### config.mk
export PLATFORM = asap7
export DESIGN_NAME = gtx_tx_framer
export DESIGN_NICKNAME = d
export VERILOG_FILES = /design/src/rtl/gtx_pkg.sv /design/src/rtl/gtx_comma_timer.sv /design/src/rtl/gtx_tx_framer.sv
export SDC_FILE = /design/constraint.sdc
export NUM_CORES = 1
export LEC_CHECK = 0
export BUFFER_PORTS_ARGS = -buffer_cell BUFx4_ASAP7_75t_R
export CORE_ASPECT_RATIO = 1.1
export CORE_UTILIZATION = 40
export CORNER = BC
export CTS_CLUSTER_SIZE = 30
export DETAILED_ROUTE_END_ITERATION = 16
export GPL_ROUTABILITY_DRIVEN = 0
export RECOVER_POWER = 100
export SLEW_MARGIN = 10
export SYNTH_ARGS = -nofsm -noshare
export SYNTH_HDL_FRONTEND = slang
export SYNTH_SLANG_ARGS = --single-unit
### constraint.sdc
# times in ps, capacitances in fF
create_clock -name clk_i -period 240 [get_ports clk_i]
set_clock_uncertainty 10 [all_clocks]
set_input_delay 12 -clock clk_i [delete_from_list [all_inputs] [get_ports clk_i]]
set_output_delay 12 -clock clk_i [all_outputs]
set_load 3 [all_outputs]
### src/rtl/gtx_pkg.sv
// Shared constants and types for the GTX TX framer and the related RX alignment logic.
package gtx_pkg;

    localparam logic [7:0] K_COMMA = 8'hBC;
    localparam logic [7:0] K_IDLE  = 8'h1C;
    localparam logic [7:0] K_SOF   = 8'hFB;
    localparam logic [7:0] K_EOF   = 8'hFD;

    typedef enum logic [1:0] {
        IDLE,
        DATA,
        EOF
    } state_e;

    // Callers truncate the result to their own lane count (at most 8 lanes).
    function automatic logic [63:0] rep_byte(input logic [7:0] b);
        return {8{b}};
    endfunction

endpackage

### src/rtl/gtx_comma_timer.sv
// Free-running comma slot timer: comma_o is high for one word in every COMMA_PERIOD words.
module gtx_comma_timer #(
    parameter int unsigned COMMA_PERIOD = 256
) (
    input  logic clk_i,
    input  logic rst_n_i,
    output logic comma_o
);

    localparam int unsigned CNT_W = (COMMA_PERIOD > 1) ? $clog2(COMMA_PERIOD) : 1;

    logic [CNT_W-1:0] cnt_q, cnt_d;

    always_comb begin
        cnt_d = cnt_q + 1'b1;
        if (cnt_q == CNT_W'(COMMA_PERIOD - 1)) begin
            cnt_d = '0;
        end
    end

    always_ff @(posedge clk_i) begin
        if (!rst_n_i) begin
            cnt_q <= '0;
        end else begin
            cnt_q <= cnt_d;
        end
    end

    assign comma_o = (cnt_q == '0);

endmodule

### src/rtl/gtx_tx_framer.sv
// GTX transmit framer: periodic comma, idle fill and SOF/payload/EOF framing of a
// valid/ready/last packet source onto TXDATA/TXCHARISK.
module gtx_tx_framer
    import gtx_pkg::*;
#(
    parameter int unsigned BYTES        = 2,
    parameter int unsigned COMMA_PERIOD = 256
) (
    input  logic                 clk_i,
    input  logic                 rst_n_i,
    input  logic [8*BYTES-1:0]   data_i,
    input  logic                 valid_i,
    input  logic                 last_i,
    output logic                 ready_o,
    output logic [BYTES-1:0]     ctrl_o,
    output logic [8*BYTES-1:0]   data_o,
    output logic [15:0]          frame_cnt_o
);

    localparam int unsigned DW = 8 * BYTES;

    localparam logic [DW-1:0] W_COMMA = DW'(rep_byte(K_COMMA));
    localparam logic [DW-1:0] W_IDLE  = DW'(rep_byte(K_IDLE));
    localparam logic [DW-1:0] W_SOF   = DW'(rep_byte(K_SOF));
    localparam logic [DW-1:0] W_EOF   = DW'(rep_byte(K_EOF));

    logic              comma;
    state_e            state_q, state_d;
    logic [BYTES-1:0]  ctrl_q, ctrl_d;
    logic [DW-1:0]     data_q, data_d;
    logic [15:0]       frame_cnt_q, frame_cnt_d;

    gtx_comma_timer #(
        .COMMA_PERIOD (COMMA_PERIOD)
    ) u_comma_timer (
        .clk_i   (clk_i),
        .rst_n_i (rst_n_i),
        .comma_o (comma)
    );

    // Comma slots freeze the FSM, so a pending EOF simply slips by one word.
    always_comb begin
        state_d     = state_q;
        ctrl_d      = '1;
        data_d      = W_IDLE;
        frame_cnt_d = frame_cnt_q;
        if (comma) begin
            data_d = W_COMMA;
        end else begin
            unique case (state_q)
                IDLE: begin
                    if (valid_i) begin
                        data_d  = W_SOF;
                        state_d = DATA;
                    end
                end
                DATA: begin
                    if (valid_i) begin
                        data_d = data_i;
                        ctrl_d = '0;
                        if (last_i) begin
                            state_d = EOF;
                        end
                    end
                end
                EOF: begin
                    data_d      = W_EOF;
                    frame_cnt_d = frame_cnt_q + 16'd1;
                    state_d     = IDLE;
                end
                default: state_d = IDLE;
            endcase
        end
    end

    always_ff @(posedge clk_i) begin
        if (!rst_n_i) begin
            state_q     <= IDLE;
            ctrl_q      <= '0;
            data_q      <= '0;
            frame_cnt_q <= '0;
        end else begin
            state_q     <= state_d;
            ctrl_q      <= ctrl_d;
            data_q      <= data_d;
            frame_cnt_q <= frame_cnt_d;
        end
    end

    assign ready_o     = rst_n_i && (state_q == DATA) && !comma;
    assign ctrl_o      = ctrl_q;
    assign data_o      = data_q;
    assign frame_cnt_o = frame_cnt_q;

endmodule
Yosys cells after proc, flatten, opt, wreduce, memory -nomap -nowiden
Index checks and enable logic that the tools add are counted.
W data, S select, Z words.
{"block": "op_classes", "add_sub_neg": 2, "eq_ne": 6, "mux": 11, "n_bitwise": 2, "n_reduce_logical": 9}
{"op": "$mux W16", "count": 3}
{"op": "$pmux W16 S3", "count": 1}
{"op": "$add A16 B1 Y16 const B", "count": 1}
{"op": "$mux W2", "count": 6}
{"op": "$add A8 B1 Y8 const B", "count": 1}
{"op": "$eq A8 B8 Y1 const B", "count": 1}
{"op": "$logic_not A8 Y1", "count": 1}
{"op": "$ne A2 B2 Y1 const B", "count": 3}
{"op": "$pmux W2 S2", "count": 1}
{"op": "$reduce_and A4 Y1", "count": 1}
{"op": "$reduce_or A2 Y1", "count": 2}
{"op": "$eq A2 B1 Y1 const B", "count": 1}
{"op": "$eq A2 B2 Y1 const B", "count": 1}
{"op": "$logic_and A1 B1 Y1", "count": 2}
{"op": "$logic_not A2 Y1", "count": 1}
{"op": "$not A1 Y1", "count": 2}
{"op": "$reduce_and A2 Y1", "count": 1}
{"op": "$logic_not A1 Y1", "count": 1}
{"block": "totals", "regBits": 44, "input_bits": 20, "out_inout_bits": 35, "wordCells": 36}

Longest topological paths before layout
Gate-level depths: netlist (run 1).
{"block": "logic_depth", "ltp_word": 3, "ltp_mapped": 6, "depth_no_buf": 5}

By module
A second synthesis (run 1) with hierarchy kept.
{"block": "unflattened", "cells_unflattened": 230, "hier_area_um2": 29.204}
{"mod": "gtx_tx_framer", "instances": 1, "cells_each": 200, "area_each_um2": 24.582, "seq_area_each_um2": 10.206}
{"mod": "gtx_comma_timer", "instances": 1, "cells_each": 30, "area_each_um2": 4.622, "seq_area_each_um2": 2.333}

Worst setup path before layout (run 1)
OpenSTA, ideal clock, no wires.
{"block": "synth_path", "kind": "register to register", "from": "register u_comma_timer.cnt_q[0]", "to": "register frame_cnt_q[14], in the netlist frame_cnt_o[14]", "setup_time_ps": 15.2, "arrival_ps": 180.9, "required_ps": 214.8, "path_slack_ps": 33.9, "path_stages_with_launch": 7, "n_path_buf": 1, "synth_period_minus_slack_ps": 206.1, "path_cell_list": "DFFHQNx1 > AND4x1 > AO211x2 > OR5x1 > BUFx6f > OR3x1 > AND3x2"}
{"block": "synth_via", "elab_chain_cells": 3}
{"element": "from (decl)", "line": "gtx_comma_timer.sv:12", "rtl": "logic [CNT_W-1:0] cnt_q, cnt_d;"}
{"element": "from (signal assigned)", "line": "gtx_comma_timer.sv:25", "rtl": "cnt_q <= cnt_d;"}
{"element": "$logic_not A8 Y1", "line": "gtx_comma_timer.sv:29", "rtl": "assign comma_o = (cnt_q == '0);"}
{"element": "$not A1 Y1 (no source line)"}
{"element": "$reduce_and A2 Y1 (no source line)"}
{"element": "to (signal assigned)", "line": "gtx_tx_framer.sv:86", "rtl": "frame_cnt_q <= frame_cnt_d;"}
{"element": "to (decl)", "line": "gtx_tx_framer.sv:31", "rtl": "logic [15:0] frame_cnt_q, frame_cnt_d;"}
Every way passes these cells.
A chain may end at the register's enable or synchronous reset.

Final worst setup path (run 1)
{"block": "layout_path", "from": "register u_comma_timer.cnt_q[0]", "to": "register frame_cnt_q[12], in the netlist frame_cnt_o[12]"}
The elaborated chain is that of the path after synthesis.

==> reports/qor.yml, run 1 <==
status: "finished, final reports clean"
clock_latency_ps: 41
m3_length_um: 218
grt_max_degree: 43
area_delta_synth_final_pct: 40.05
critPathLaunchType: "register"
clkTransAtPathRegs_ps: 30
finalNetCount: 325
hold_buffers: 41
worstHoldPathType: "input pin to register"
netlist_top_cells_area: "DFFHQNx1 (47%), AO21x1 (6.5%), INVx1 (5.9%), AND2x2 (4.9%), OAI21x1 (4.3%)"
slowest_delay_ps: 55
seq_area_frac_synth: 0.4661
finalPower_uw: 575.1
max-vdd-ir-drop_uv: 3209
yosysTopAreaCell: "DFFHQNx1"
cts_tree: "built"
p_leak_uw: 0.02376
worstReg2RegStart: "u_comma_timer.cnt_q[0]"
die_h_um: 10.60
cp.required_ps: 263
grt_pass1_wl_um: 825
yosysWarnings: 1
ios: 55
numCtsBuffers: 5
drc_errors: 0
synthTopCellsByCount: "DFFHQNx1 (43), INVx1 (36), AO21x1 (20)"
gr-usage-all-layers: 0.05996
syn_inst: 209
period_minus_slack_ps: 225.2
cts_buffer_depth: 2
cp_top_family: "simple AND/OR/NAND/NOR gates"
startpoint: "u_comma_timer.cnt_q[0]"
ctsRootBufferMaster: "BUFx2"
finalInstanceArea_um2: 37.67
path_max_fanout: 10
die_x_um: 9.818
rsz0062_at_grt: "false"
portBuffers: 54
drive_gt1_frac: 0.4706
dr_wl_m4_um: 41
synth.distinct_cells: 24
worst_pin_slew_ps: 60.79
syn_area_um2: 26.90
cts_setup_buffers: 0
dieArea_um2: 104.1
wl_per_cell_um: 1.332
row_count: 31
power_density_nw_per_um2: 15260
setup_viol: 0
cts_resized: 0
first_pass_iters: 2
yosysMostFrequentCell: "DFFHQNx1"
r2r-end: "frame_cnt_o[12]"
dp_hpwl_um: 342.8
syn_avg_cell_area_um2: 0.1287
critical_path_class: "register to register"
hold_violations: 0
async_reset_ff_frac: 0
arrival_ps: 248
clock_sinks: 43
avgViaCountPerCell: 5.522
yosys_register_bits: 43
reg2regPathDepth: 5
insertedDiodeCount: 0
coreArea_um2: 65.09
synthFlopType: "DFFHQNx1"
crit_cells: 5
crit_path_end: "frame_cnt_o[12]"
initial_core_util: 0.4133
synth_top_area_frac: 0.4661
htreeDepth: 2
slew_headroom: 0.8100
final_util: 0.5789
grt-ovfl-total: 0
synth_fp_nets: 229
rrSetupSlack_ps: 15
initialDrtViolationCount: 26
vias: 2032
wl_um: 490
tns_ps: 0
end_kind: "register"
cpMaxStageDelayCell: "DFFHQNx1"
cap_viol_max_count: 0
first_global_vias: 1958
final_max_slew_viol_count: 0
holdWs_ps: 5.627
min_period_over_period: 0.9381
place_area_um2: 33.74
ant_nets: 0
critPathBufInv: 0
fmax_mhz: 4441
crit_chain: "AND4x1, AO211x2, OR5x1, OR3x1, AND3x2"
wl_m2_um: 209
-- placed cells by master, fill, tap and decap left out, drive strengths merged, types with 2 or more instances in the layout --
| master | count |
|---|---|
| XOR2 | 2 |
| OR5 | 3 |
| OA21 | 6 |
| XNOR2 | 4 |
| OAI21 | 10 |
| INV | 38 |
| OR2 | 6 |
| NAND2 | 9 |
| OR3 | 12 |
| DFFHQN | 43 |
| AND4 | 8 |
| AO21 | 20 |
| OR4 | 5 |
| BUF | 104 |
| AND3 | 16 |
| AND2 | 15 |
| OA211 | 2 |
-- metrics by stage --
stage | std cells | setup slack, ps
6_report | 368 | 14.85
3_5_place_dp | 319 | 14.73
4_1_cts | 368 | 15.28
3_3_place_gp | 319 | 17.66
2_1_floorplan | 209 | 33.93
5_1_grt | 368 | 4.906
-- flip-flops by register name (all words and copies together), names as in the netlist --
name                 count
data_o                  16
u_comma_timer.cnt_q      8
ctrl_o                   1
state_q                  2
frame_cnt_o             16
-- power breakdown --
group	switching (µW)	internal [µW]	total, µW
logic	43.6	60.1	104
registers	5.52	282	287
clock network	95.4	88.7	184
total	145	431	575
-- metal layers --
| layer | global-route usage | vias to the layer above | part of all wire |
|---|---|---|---|
| M1 | - | 880 | - |
| M7 | 0 | - | 0 |
| M5 | 0.02454 | 0 | 0.043 |
| M2 | 0.1349 | 1025 | 0.43 |
| M3 | 0.1123 | 96 | 0.44 |
| M4 | 0.02200 | 31 | 0.084 |
| M6 | 0 | 0 | 0 |
-- worst min path at each step --
stage / from / end / slack (ps) / cells past startpoint
floorplan: data_i[11] / data_o[11] / 6 / 1
global placement: data_i[3] / data_o[3] / 23 / 2
detailed placement: data_i[4] / data_o[4] / 23 / 2
CTS: last_i / state_q[1] / 5 / 4
global route: last_i / state_q[1] / 4 / 4
finish: last_i / state_q[1] / 6 / 4
-- logic make-up after synthesis --
family / Yosys count / share of synthesized area
and+or+nand+nor: 76 / 0.2629
AOI/OAI and AO/OA: 39 / 0.1485
xor gates and xnor gates: 6 / 0.03631
DFF: 43 / 0.4661
buffers and inverters: 45 / 0.08618
-- worst min-delay path, cell delays in order --
cell	delay [ps]
BUFx4	16
AND5x1	17
AO21x1	12
AND2x2	13
-- layout make-up --
| class | instances | area (µm²) |
|---|---|---|
| clock buffers | 6 | 0.8019 |
| multi-input cells | 121 | 12.04 |
| clock inverters | 2 | 0.1458 |
| flip-flops and latches | 43 | 12.54 |
| repair buffers | 98 | 8.763 |
| inverters | 36 | 1.575 |
| well taps | 62 | 1.808 |
| fillers | 364 | 27.41 |
Power figures use the tool's default switching activity.
==> run 2, diff against run 1 <==
--- a/config.mk
+++ b/config.mk
@@ -7,7 +7,7 @@
 export LEC_CHECK = 0
 export BUFFER_PORTS_ARGS = -buffer_cell BUFx4_ASAP7_75t_R
 export CORE_ASPECT_RATIO = 1.1
-export CORE_UTILIZATION = 40
+export CORE_UTILIZATION = 27
 export CORNER = BC
 export CTS_CLUSTER_SIZE = 30
 export DETAILED_ROUTE_END_ITERATION = 16
==> reports/qor.yml, run 2 (same netlist as run 1, synthesis figures left out) <==
status: "finished, final reports clean"  # unchanged
ios: 55  # unchanged
m2_usage: 0.09755  # was 0.1349
htreeDepth: 2  # unchanged
final_util: 0.3944  # was 0.5789
first_global_vias: 1956  # was 1958
instances_no_fill: 382  # was 368
grtUsagem3: 0.08663  # was 0.1123
finalInstanceArea_um2: 38.24  # was 37.67 µm²
clock_latency_ps: 40  # was 41 ps
setup_viol: 0  # unchanged
critPathLaunchType: "register"  # unchanged
grt-ovfl-total: 0  # unchanged
worst_pin_slew_ps: 65.74  # was 60.79 ps
numCtsBuffers: 5  # unchanged
ant_nets: 0  # unchanged
initial_core_util: 0.2774  # was 0.4133
cp.required_ps: 263  # about the same
grt_busiest_layer: "M2"  # unchanged
clock_sinks: 43  # unchanged
area_delta_synth_final_pct: 42.17  # was 40.05%
die_h_um: 12.47  # was 10.60 µm
drive_gt1_frac: 0.4706  # unchanged
tns_ps: 0  # unchanged
die_x_um: 11.52  # was 9.818 µm
grt_max_degree: 43  # unchanged
final_max_slew_viol_count: 0  # unchanged
hold_buffers: 41  # unchanged
row_count: 38  # was 31
slew_headroom: 0.7946  # was 0.8100
coreArea_um2: 96.96  # was 65.09 µm²
fmax_mhz: 4491  # was 4441 MHz
wl_um: 518  # was 490 µm
clkTransAtPathRegs_ps: 27  # was 30 ps
worstReg2RegStart: "u_comma_timer.cnt_q[0]"  # unchanged
initialDrtViolationCount: 74  # was 26
path_max_fanout: 10  # unchanged
cap_viol_max_count: 0  # unchanged
drc_errors: 0  # unchanged
avgViaCountPerCell: 5.209  # was 5.522
wl_per_cell_um: 1.356  # was 1.332 µm
place_area_um2: 34.15  # was 33.74 µm²
post-place-cells: 333  # was 319
end_kind: "register"  # unchanged
dp_hpwl_um: 370.4  # was 342.8 µm
cts_resized: 0  # unchanged
layout_common_cells: "BUFx4 (54), BUFx2 (47), DFFHQNx1 (43)"  # was BUFx4 (54), BUFx2 (46), DFFHQNx1 (43)
finalNetCount: 325  # unchanged
startpoint: "u_comma_timer.cnt_q[0]"  # unchanged
grt_pass1_wl_um: 847  # was 825 µm
use_m4: 0.02124  # was 0.02200
min_from: "last_i"  # unchanged
p_leak_uw: 0.02393  # was 0.02376 µW
cts_setup_buffers: 0  # unchanged
min_period_over_period: 0.9277  # was 0.9381
mostFrequentLayoutCell: "BUFx4"  # unchanged
power_density_nw_per_um2: 15660  # was 15260 nW/µm²
ctsRootBufferMaster: "BUFx2"  # unchanged
hold_violations: 0  # unchanged
cts_tree: "built"  # unchanged
portBuffers: 54  # unchanged
cts_buffer_depth: 2  # unchanged
period_minus_slack_ps: 222.7  # was 225.2 ps
first_pass_iters: 2  # unchanged
worstHoldPathType: "input pin to register"  # unchanged
arrival_ps: 245  # was 248 ps
rsz0062_at_grt: "false"  # unchanged
rrSetupSlack_ps: 17  # was 15 ps
dieArea_um2: 143.6  # was 104.1 µm²
vias: 1990  # was 2032
gr-usage-all-layers: 0.04529  # was 0.05996
critical_path_class: "register to register"  # unchanged
insertedDiodeCount: 0  # unchanged
max-vdd-ir-drop_uv: 3957  # was 3209 µV
run 2: cell count changes in the layout (fill, tap and decap cells not counted):
cell | previous run | this run
INVx3 | 2 | 0
BUFx12 | 0 | 1
BUFx2 | 46 | 47
run 2: worst max-delay path: stages (launching register included):
cell and delay (ps):
DFFHQNx1 56, AND4x1 34, AO211x2 34, OR5x1 41, OR3x1 19, AND3x2 19
run 2: through the flow:
stage	total power [µW]	hold slack, ps	worst slack [ps]
after global placement	385.3	23.02	18.00
after CTS	604.4	5.132	17.91
after floorplan	352.8	5.580	33.93
after global routing	616.1	3.551	10.58
final	598.7	7.104	17.34
after detailed placement	385.8	23.23	15.06
run 2: report_power, final:
| part | switching [µW] | internal (µW) |
|---|---|---|
| combinational | 43.7 | 60.1 |
| clock | 90.5 | 117 |
| sequential | 5.60 | 282 |
run 2: final timing paths:
kind / endpoint / cells past startpoint
max: frame_cnt_o[12] / 5
min: state_q[1] / 4
max reg2reg: frame_cnt_o[12] / 5
min reg2reg: u_comma_timer.cnt_q[6] / 2
run 2: routing by layer:
layer  wire, µm  vias to the layer above
M1            -                      880
M6            0                        0
M7            0                        -
M3          224                       82
M5           22                        0
M2          232                     1001
M4           38                       27
run 2: area by class of cell:
| type | count | area (µm²) |
|---|---|---|
| Clock buffer | 8 | 1.108 |
| Timing Repair Buffer | 98 | 8.763 |
| Tap cell | 76 | 2.216 |
| Inverter | 36 | 1.575 |
| Sequential cell | 43 | 12.54 |
| Multi-Input combinational cell | 121 | 12.04 |
| Fill cell | 495 | 58.71 |
==> run 3, diff against run 2 <==
--- a/config.mk
+++ b/config.mk
@@ -5,6 +5,7 @@
 export SDC_FILE = /design/constraint.sdc
 export NUM_CORES = 1
 export LEC_CHECK = 0
+export ABC_AREA = 1
 export BUFFER_PORTS_ARGS = -buffer_cell BUFx4_ASAP7_75t_R
 export CORE_ASPECT_RATIO = 1.1
 export CORE_UTILIZATION = 27
==> reports/qor.yml, run 3 <==
status: "finished, final reports clean"  # unchanged
arrival_ps: 198  # was 245 ps
synthTopCellsByCount: "INVx1 (48), DFFHQNx1 (43), NOR2x1 (33)"  # was DFFHQNx1 (43), INVx1 (36), AO21x1 (20)
use_m4: 0.01892  # was 0.02124
dp_hpwl_um: 473.4  # was 370.4 µm
synth_fp_nets: 289  # was 229
finalInstanceArea_um2: 44.76  # was 38.24 µm²
whs_path_depth: 5  # was 4
drive_gt1_frac: 0.3913  # was 0.4706
dieArea_um2: 171.2  # was 143.6 µm²
fin_ws_ps: 19.71  # was 17.34 ps
yosys_register_bits: 43  # unchanged
p_leak_uw: 0.02631  # was 0.02393 µW
critPathLaunchType: "register"  # unchanged
m2_usage: 0.1006  # was 0.09755
initialDrtViolationCount: 28  # was 74
gr-usage-all-layers: 0.04714  # was 0.04529
grtUsagem3: 0.09212  # was 0.08663
period_minus_slack_ps: 220.3  # was 222.7 ps
row_count: 42  # was 38
fillers: 592  # was 495
insertedDiodeCount: 0  # unchanged
async_reset_ff_frac: 0  # unchanged
cts_setup_buffers: 0  # unchanged
syn_avg_cell_area_um2: 0.1233  # was 0.1287 µm²
cp.required_ps: 218  # was 263 ps
first_pass_iters: 3  # was 2
grt_busiest_layer: "M2"  # unchanged
path_max_fanout: 12  # was 10
coreArea_um2: 119.4  # was 96.96 µm²
layout_common_cells: "BUFx4 (59), INVx1 (49), DFFHQNx1 (43)"  # was BUFx4 (54), BUFx2 (47), DFFHQNx1 (43)
dr_wl_m4_um: 37  # was 38 µm
synth.distinct_cells: 24  # unchanged
place_area_um2: 40.77  # was 34.15 µm²
setup_viol: 0  # unchanged
grt-ovfl-total: 0  # unchanged
die_h_um: 13.62  # was 12.47 µm
grt_pass1_wl_um: 1056  # was 847 µm
power_density_nw_per_um2: 14040  # was 15660 nW/µm²
syn_area_um2: 33.16  # was 26.90 µm²
max-vdd-ir-drop_uv: 5359  # was 3957 µV
slew_headroom: 0.8321  # was 0.7946
synthFlopType: "DFFHQNx1"  # unchanged
clock_sinks: 43  # unchanged
ios: 55  # unchanged
finalNetCount: 387  # was 325
final_max_slew_viol_count: 0  # unchanged
netlist_top_cells_area: "DFFHQNx1 (38%), NOR2x1 (8.7%), NAND2x1 (7.9%), AOI21x1 (6.3%), INVx1 (6.3%)"  # was DFFHQNx1 (47%), AO21x1 (6.5%), INVx1 (5.9%), AND2x2 (4.9%), OAI21x1 (4.3%)
tns_ps: 0  # unchanged
wl_per_cell_um: 1.376  # was 1.356 µm
min_period_over_period: 0.9179  # was 0.9277
hold_violations: 0  # unchanged
ctsRootBufferMaster: "BUFx4"  # was BUFx2
worst_pin_slew_ps: 53.73  # was 65.74 ps
yosysTopAreaCell: "DFFHQNx1"  # unchanged
ant_nets: 0  # unchanged
yosysMostFrequentCell: "INVx1"  # was DFFHQNx1
wl_um: 622  # was 518 µm
wl_m2_um: 257  # was 232 µm
fmax_mhz: 4539  # was 4491 MHz
yosysWarnings: 1  # unchanged
clock_latency_ps: 43  # was 40 ps
mostFrequentLayoutCell: "BUFx4"  # unchanged
first_global_vias: 2377  # was 1956
initial_core_util: 0.2777  # was 0.2774
die_x_um: 12.57  # was 11.52 µm
avgViaCountPerCell: 5.241  # was 5.209
cts_buffer_depth: 2  # unchanged
rsz0062_at_grt: "false"  # unchanged
worstHoldPathType: "input pin to register"  # unchanged
grt_max_degree: 30  # was 43
post-place-ws_ps: 46.95  # was 15.06 ps
end_kind: "primary output"  # was register
portBuffers: 54  # unchanged
clkTransAtPathRegs_ps: 19  # was 27 ps
cap_viol_max_count: 0  # unchanged
syn_inst: 269  # was 209
m3_length_um: 297  # was 224 µm
r2r-end: "frame_cnt_o[0]"  # was frame_cnt_o[12]
min_to: "data_o[15]"  # was state_q[1]
min_from: "data_i[15]"  # was last_i
synth_top_area_frac: 0.3782  # was 0.4661
cts_tree: "built"  # unchanged
numCtsBuffers: 5  # unchanged
worstReg2RegStart: "u_comma_timer.cnt_q[5]"  # was u_comma_timer.cnt_q[0]
htreeDepth: 2  # unchanged
area_delta_synth_final_pct: 35.00  # was 42.17%
drc_errors: 0  # unchanged
reg2regPathDepth: 7  # was 5
rrSetupSlack_ps: 48  # was 17 ps
critical_path_class: "register to primary output"  # was register to register
vias: 2369  # was 1990
seq_area_frac_synth: 0.3782  # was 0.4661
[run 3: worst max-delay path, stage by stage (launching register included)]
cell and delay (ps):
DFFHQNx1 55, NAND2x2 16, NOR2x1 14, NAND2x2 25, AND3x1 24, BUFx4 20
[run 3: kinds of logic after synthesis]
group / after synthesis / synth area share
AO/OA/AOI/OAI: 46 / 0.1517
XOR/XNOR: 3 / 0.01451
buffers and inverters: 58 / 0.09059
flip-flops: 43 / 0.3782
AND/OR/NAND/NOR: 119 / 0.3650
[run 3: worst max path at each step]
stage	from	cells past startpoint	endpoint	slack, ps
2_1_floorplan	u_comma_timer.cnt_q[5]	7	frame_cnt_o[6]	43
3_3_place_gp	frame_cnt_o[1]	6	frame_cnt_o[11]	49
3_5_place_dp	u_comma_timer.cnt_q[5]	6	state_q[0]	47
4_1_cts	u_comma_timer.cnt_q[5]	5	ready_o	2
5_1_grt	u_comma_timer.cnt_q[5]	5	ready_o	10
6_report	u_comma_timer.cnt_q[5]	5	ready_o	20
[run 3: what timing repair did]
action	CTS	global route
endpoints found under the setup margin	0	1
hold endpoints to repair	32	2
hold buffers	39	2
resized for setup	0	1
[run 3: layout make-up]
type,count,area (µm²),area share
multi-input cells,168,17.44,0.3896
inverters,49,2.143,0.04788
well taps,84,2.449,0.05472
flip-flops and latches,43,12.54,0.2801
repair buffers,100,8.981,0.2007
clock buffers,8,1.210,0.02704
[run 3: stage by stage]
stage	hold WS, ps	cells	power, µW	util
6_report	2.607	452	628.5	0.3748
3_5_place_dp	23.30	403	397.5	0.3414
2_1_floorplan	5.605	269	363.4	-
3_3_place_gp	23.12	403	396.9	0.3414
4_1_cts	0.7393	450	632.7	0.3753
5_1_grt	1.741	452	647.7	0.3748
[run 3: layer usage]
layer | up-vias | share of wire
M1 | 1029 | -
M2 | 1226 | 0.41
M3 | 81 | 0.48
M4 | 33 | 0.059
M5 | 0 | 0.048
M6 | 0 | 0
M7 | - | 0
[run 3: power breakdown]
group	switching (µW)	leakage [µW]	total, µW	internal, µW
clock	92.1	0.00107	226	134
sequential	5.75	0.00692	287	282
combinational	55.6	0.0183	115	59.3
